<file path="src/rtl/gray_pkg.sv">
// gray_pkg: shared helpers and types for the gray-code counter family.
// Conversion functions work on 32-bit values; callers zero-extend and truncate to their width.
package gray_pkg;

    localparam int unsigned GRAY_MAX_WIDTH = 32;

    typedef enum logic {
        DIR_DOWN = 1'b0,
        DIR_UP   = 1'b1
    } dir_e;

    function automatic logic [31:0] bin2gray(input logic [31:0] b);
        return b ^ (b >> 1);
    endfunction

    // Prefix XOR from the MSB down; zero-extended inputs decode correctly at any width.
    function automatic logic [31:0] gray2bin(input logic [31:0] g);
        logic [31:0] b;
        b = g;
        for (int s = 1; s < 32; s = s * 2) begin
            b = b ^ (b >> s);
        end
        return b;
    endfunction

endpackage

</file>
<file path="src/rtl/gray2bin_w.sv">
// gray2bin_w: combinational gray-to-binary converter of configurable width.
// Shared by the counter's self-check and by downstream FIFO pointer comparison.
module gray2bin_w
    import gray_pkg::*;
#(
    parameter int unsigned DATA_WIDTH = 4
) (
    input  logic [DATA_WIDTH-1:0] gray,
    output logic [DATA_WIDTH-1:0] bin
);

    assign bin = DATA_WIDTH'(gray2bin(GRAY_MAX_WIDTH'(gray)));

endmodule

</file>
<file path="src/rtl/gray_counter_ud.sv">
// gray_counter_ud: synchronous up/down gray-code counter with enable, parallel load,
// wrap or saturate at the range ends, terminal-count pulse and a registered binary mirror.
// DATA_WIDTH is legal from 2 to 32.
// Optional macro GRAY_ONEHOT_CHECK_EN adds chk_err, a sticky flag raised when out_gray
// changes in more than one bit outside the cycle following a load or reset.
module gray_counter_ud
    import gray_pkg::*;
#(
    parameter int unsigned           DATA_WIDTH = 4,
    parameter int unsigned           WRAP_MODE  = 1,
    parameter logic [DATA_WIDTH-1:0] RESET_BIN  = '0
) (
    input  logic                  clk,
    input  logic                  rst,
    input  logic                  en,
    input  logic                  dir,
    input  logic                  load,
    input  logic [DATA_WIDTH-1:0] load_bin,
    output logic [DATA_WIDTH-1:0] out_gray,
    output logic [DATA_WIDTH-1:0] out_bin,
    output logic                  tc,
    output logic                  sat
`ifdef GRAY_ONEHOT_CHECK_EN
    ,
    output logic                  chk_err
`endif
);

    localparam bit                    SAT_MODE = (WRAP_MODE == 0);
    localparam logic [DATA_WIDTH-1:0] ALL_ONES = '1;
    localparam logic [DATA_WIDTH-1:0] ZERO     = '0;

    dir_e                  step_dir;
    logic [DATA_WIDTH-1:0] end_val;
    logic [DATA_WIDTH-1:0] bin_q, bin_d;
    logic [DATA_WIDTH-1:0] gray_q, gray_d;
    logic                  tc_q, tc_d;
    logic                  sat_q, sat_d;
    logic [DATA_WIDTH-1:0] mirror_bin;

    assign step_dir = dir_e'(dir);
    // End of travel in the sampled direction: all-ones going up, zero going down.
    assign end_val  = (step_dir == DIR_UP) ? ALL_ONES : ZERO;

    // Next state: load beats a step; in saturate mode a step past the end holds and flags sat.
    always_comb begin
        bin_d = bin_q;
        tc_d  = 1'b0;
        sat_d = sat_q;
        if (load) begin
            bin_d = load_bin;
            sat_d = SAT_MODE && ((load_bin == ALL_ONES) || (load_bin == ZERO));
        end else if (en) begin
            if (SAT_MODE && (bin_q == end_val)) begin
                sat_d = 1'b1;
            end else begin
                bin_d = (step_dir == DIR_UP) ? bin_q + 1'b1 : bin_q - 1'b1;
                tc_d  = (bin_d == end_val);
                sat_d = SAT_MODE && tc_d;
            end
        end
    end

    assign gray_d = DATA_WIDTH'(bin2gray(GRAY_MAX_WIDTH'(bin_d)));

    // State and output registers; gray and binary load together so they stay cycle-aligned.
    always_ff @(posedge clk) begin
        if (rst) begin
            bin_q  <= RESET_BIN;
            gray_q <= DATA_WIDTH'(bin2gray(GRAY_MAX_WIDTH'(RESET_BIN)));
            tc_q   <= 1'b0;
            sat_q  <= 1'b0;
        end else begin
            bin_q  <= bin_d;
            gray_q <= gray_d;
            tc_q   <= tc_d;
            sat_q  <= sat_d;
        end
    end

    assign out_bin  = bin_q;
    assign out_gray = gray_q;
    assign tc       = tc_q;
    assign sat      = sat_q;

    gray2bin_w #(
        .DATA_WIDTH(DATA_WIDTH)
    ) u_mirror (
        .gray(gray_q),
        .bin (mirror_bin)
    );

    // Decoding the registered gray must always reproduce the binary register.
    always_ff @(posedge clk) begin
        if (!rst) begin
            assert (mirror_bin == bin_q);
        end
    end

`ifdef GRAY_ONEHOT_CHECK_EN
    logic [DATA_WIDTH-1:0] prev_gray_q;
    logic [DATA_WIDTH-1:0] gray_diff;
    logic                  fresh_q;
    logic                  multi_bit;
    logic                  chk_err_q;

    assign gray_diff = out_gray ^ prev_gray_q;
    // More than one bit set in the diff; the cycle after a load or reset may jump freely.
    assign multi_bit = !fresh_q && ((gray_diff & (gray_diff - 1'b1)) != ZERO);

    // Track the previous gray code and latch any multi-bit transition until reset.
    always_ff @(posedge clk) begin
        prev_gray_q <= gray_q;
        fresh_q     <= rst | load;
        if (rst) begin
            chk_err_q <= 1'b0;
        end else begin
            assert (!multi_bit);
            if (multi_bit) begin
                chk_err_q <= 1'b1;
            end
        end
    end

    assign chk_err = chk_err_q;
`endif

endmodule

</file>
<file path="config.mk">
export PLATFORM = ihp-sg13g2
export DESIGN_NAME = gray_counter_ud
export DESIGN_NICKNAME = d
export VERILOG_FILES = /design/src/rtl/gray_pkg.sv /design/src/rtl/gray2bin_w.sv /design/src/rtl/gray_counter_ud.sv
export SDC_FILE = /design/constraint.sdc
export NUM_CORES = 1
export LEC_CHECK = 0
export BUFFER_PORTS_ARGS = -buffer_cell sg13g2_buf_2
export CAP_MARGIN = 40
export CORE_AREA = 17 17 80 83
export CTS_BUF_LIST = sg13g2_buf_4 sg13g2_buf_8
export DETAILED_ROUTE_END_ITERATION = 12
export DIE_AREA = 0 0 97 100
export SYNTH_ARGS = -nofsm -noshare
export SYNTH_HDL_FRONTEND = slang
export SYNTH_SLANG_ARGS = --single-unit
</file>
<file path="constraint.sdc">
create_clock -name clk -period 1.1 [get_ports clk]
set_input_delay 0.22 -clock clk [delete_from_list [all_inputs] [get_ports clk]]
set_output_delay 0.22 -clock clk [all_outputs]
set_load 0.02 [all_outputs]
</file>
==> summary.txt <==
Power
  • Leak: 167 nW
  • Peak supply drop: 1450 uV
  • Overall power: 0.000730 W
  • Cell Pwr Density: 634 mW/mm^2

Placed design
  • # port buffers: 17
  • Hpwl dp: 1.33 mm
  • GPL Wtd Cong: 0.489

Die
  • Tap Count: 0
  • Core ar.: 0.00377 mm^2
  • Io pins: 19
  • Die W: 97 um
  • Row cnt: 16
  • Initial core utilization: 23.4%
  • Die area: 0.00970 mm^2
  • Die height: 100 um

Drt
  • Via count: 423
  • Final WL: 1.70 mm
  • Wire length on Metal2: 996 um
  • Wire per inst: 19.8 um
  • WL Metal4: 6 um
  • Via/cell ratio: 4.92
  • First DRT Iteration DRCs: 44
  • Top routing layer used: Metal4
  • Pre-antenna DRT Iters: 3
  • Metal3 WL post-DR: 696 um
  • DRC: 0
  • Routed Antenna Nets: 0

Critical path
  • Crit path max fanout: 8
  • Worst setup EP type: flip-flop
  • Worst Path Required: 1150 ps
  • Critical path type: flip-flop to flip-flop
  • Critical path arrival: 1070 ps
  • CP startpoint kind: flip-flop

Synth
  • Post-Syn Area: 882 um^2
  • Yosys reg bits: 8
  • Sequential area share after synthesis: 44.4%
  • YS warnings: 1
  • Syn avg cell area: 16.0 um^2
  • Post-Syn Instances: 55
  • Synth unique cells: 23

Layout
  • Area grow syn2layout: 30.7%
  • Share of cells above drive strength 1: 26.7%
  • # diodes: 0
  • Final Net Count: 97
  • Final Util: 30.5%

Global route
  • First-pass GRT wire length: 2.56 mm
  • Vias in the first global route: 458
  • Pin count of the biggest net entering global routing: 9
  • Total GRT Usage: 2.52%
  • GRT overflow: 0
  • Initial antenna violation count: 0

CTS
  • TritonCTS buffer count: 3
  • Clock Sinks: 8
  • Hold_buf cts: 0
  • H-tree levels: 1
  • Clock network latency to the later pin of the worst-skew pair: 160 ps
  • CTS tree: done
  • Root Driver: buf_4
  • CTS max path bufs: 2
  • Worst-path clk slew: 30 ps

Flow run
  • Max_cap viols: 0

STA
  • Tcrit/Tclk final: 93.3%
  • RSZ-0062 raised after global routing: true
  • Min cycle time layout: 1030 ps
  • Post-Route Setup TNS: 0 ps
  • Clock Skew: 1.63 ps
  • Max-fanout violation count: 0
  • Worst-margin pin slew: 140 ps
  • Slew HR: 94.4%
  • Max Slew Vio Count: 0
  • Fmax: 0.974 GHz
  • Hold Vio Cnt, Final: 0
  • Finish-stage setup viols: 0

Min path
  • Hold Crit Class: primary input to flip-flop

Outcome
  • Status: finished, final reports clean
where the power goes:
group / internal (W) / total (W) / switching (W)
combinational: 0.0000612 / 0.000128 / 0.0000664
clock: 0.0000996 / 0.000164 / 0.0000642
sequential: 0.000425 / 0.000438 / 0.0000135
Yosys cell counts (all sizes together):
library cell  instances  area share, %
dfrbpq                8             44
xnor2                 7             12
buf                   4            5.3
nand2                 4            3.3
nor2                  4            3.3
o21ai                 4            4.1
a21oi                 3            3.1
nor2b                 3            3.1
a21o                  2            2.9
nand2b                2            2.1
nand3                 2            2.1
nand3b                2            2.9
nor3                  2            2.1
and3                  1            1.4
and4                  1            1.6
inv                   1           0.62
mux2                  1            2.1
nand4                 1            1.2
nor4                  1            1.2
tiehi                 1           0.82
tielo                 1           0.82
area by class of cell:
type	instances	area [um^2]
Fill cell	265	2620
Multi-Input combinational cell	40	430
Sequential cell	8	396
Timing Repair Buffer	25	212
Tie cell	9	65.3
Clock buffer	3	43.5
Inverter	1	5.44
cell families after synthesis:
kind of cell | count (synthesis) | share of synthesized area (%)
buffers and inverters | 5 | 5.97
AND/OR/NAND/NOR | 23 | 24.3
other | 2 | 1.65
XOR/XNOR | 7 | 11.5
flip-flops | 8 | 44.4
multiplexers | 1 | 2.06
AO/OA/AOI/OAI | 9 | 10.1
critical path, stage by stage (launching register included):
cell and delay, ps:
dfrbpq_2 230, and3_1 140, o21ai_1 80, xnor2_1 120, o21ai_1 150, mux2_1 190
cell usage in the layout (no fill, tap or decap):
cell type  Yosys  layout
a21o_1         2       2
a21oi_1        3       3
and3_1         1       1
and4_1         1       1
buf_1          2       8
buf_2          1      17
buf_4          0       3
dfrbpq_1       8       6
dfrbpq_2       0       2
inv_1          1       1
mux2_1         1       1
nand2_1        4       4
nand2b_1       2       2
nand3_1        2       2
nand3b_1       2       2
nand4_1        1       1
nor2_1         4       4
nor2b_1        3       3
nor3_1         2       1
nor3_2         0       1
nor4_1         1       1
o21ai_1        4       4
tiehi          1       8
tielo          1       1
xnor2_1        7       7
sequential cells by signal, indices dropped and copies added (netlist names):
signal and flops:
out_bin 4, tc 1, out_gray 3
through the flow:
| stage | cell area (um^2) | hold slack [ps] | setup WS, ps | instances |
|---|---|---|---|---|
| after global placement | 1070 | 364 | 41.9 | 79 |
| final | 1150 | 228 | 73.4 | 86 |
| after CTS | 1110 | 228 | 40.1 | 82 |
| after detailed placement | 1070 | 373 | 21.1 | 79 |
| after floorplan | 933 | 273 | 19.2 | 62 |
| after global routing | 1150 | 241 | -30.1 | 86 |
final timing paths:
kind | startpoint | to | slack, ps | depth (start not counted)
setup / recovery | out_bin[0] | out_gray[1] | 70 | 5
hold / removal | rst | out_bin[0] | 230 | 2
setup reg to reg | out_bin[0] | out_gray[1] | 70 | 5
hold reg to reg | out_bin[0] | tc | 370 | 2
repair_timing:
action | in CTS | in global routing
setup endpoints to repair | 0 | 1
gates resized for setup | 0 | 3
setup buffers | 0 | 4
metal layers:
layer	GRT usage (%)	up-vias
Metal5	0	-
Metal4	0	0
Metal3	3.53	4
Metal2	7.09	175
Metal1	-	244
Note: power is estimated with default switching activity, not from simulation.
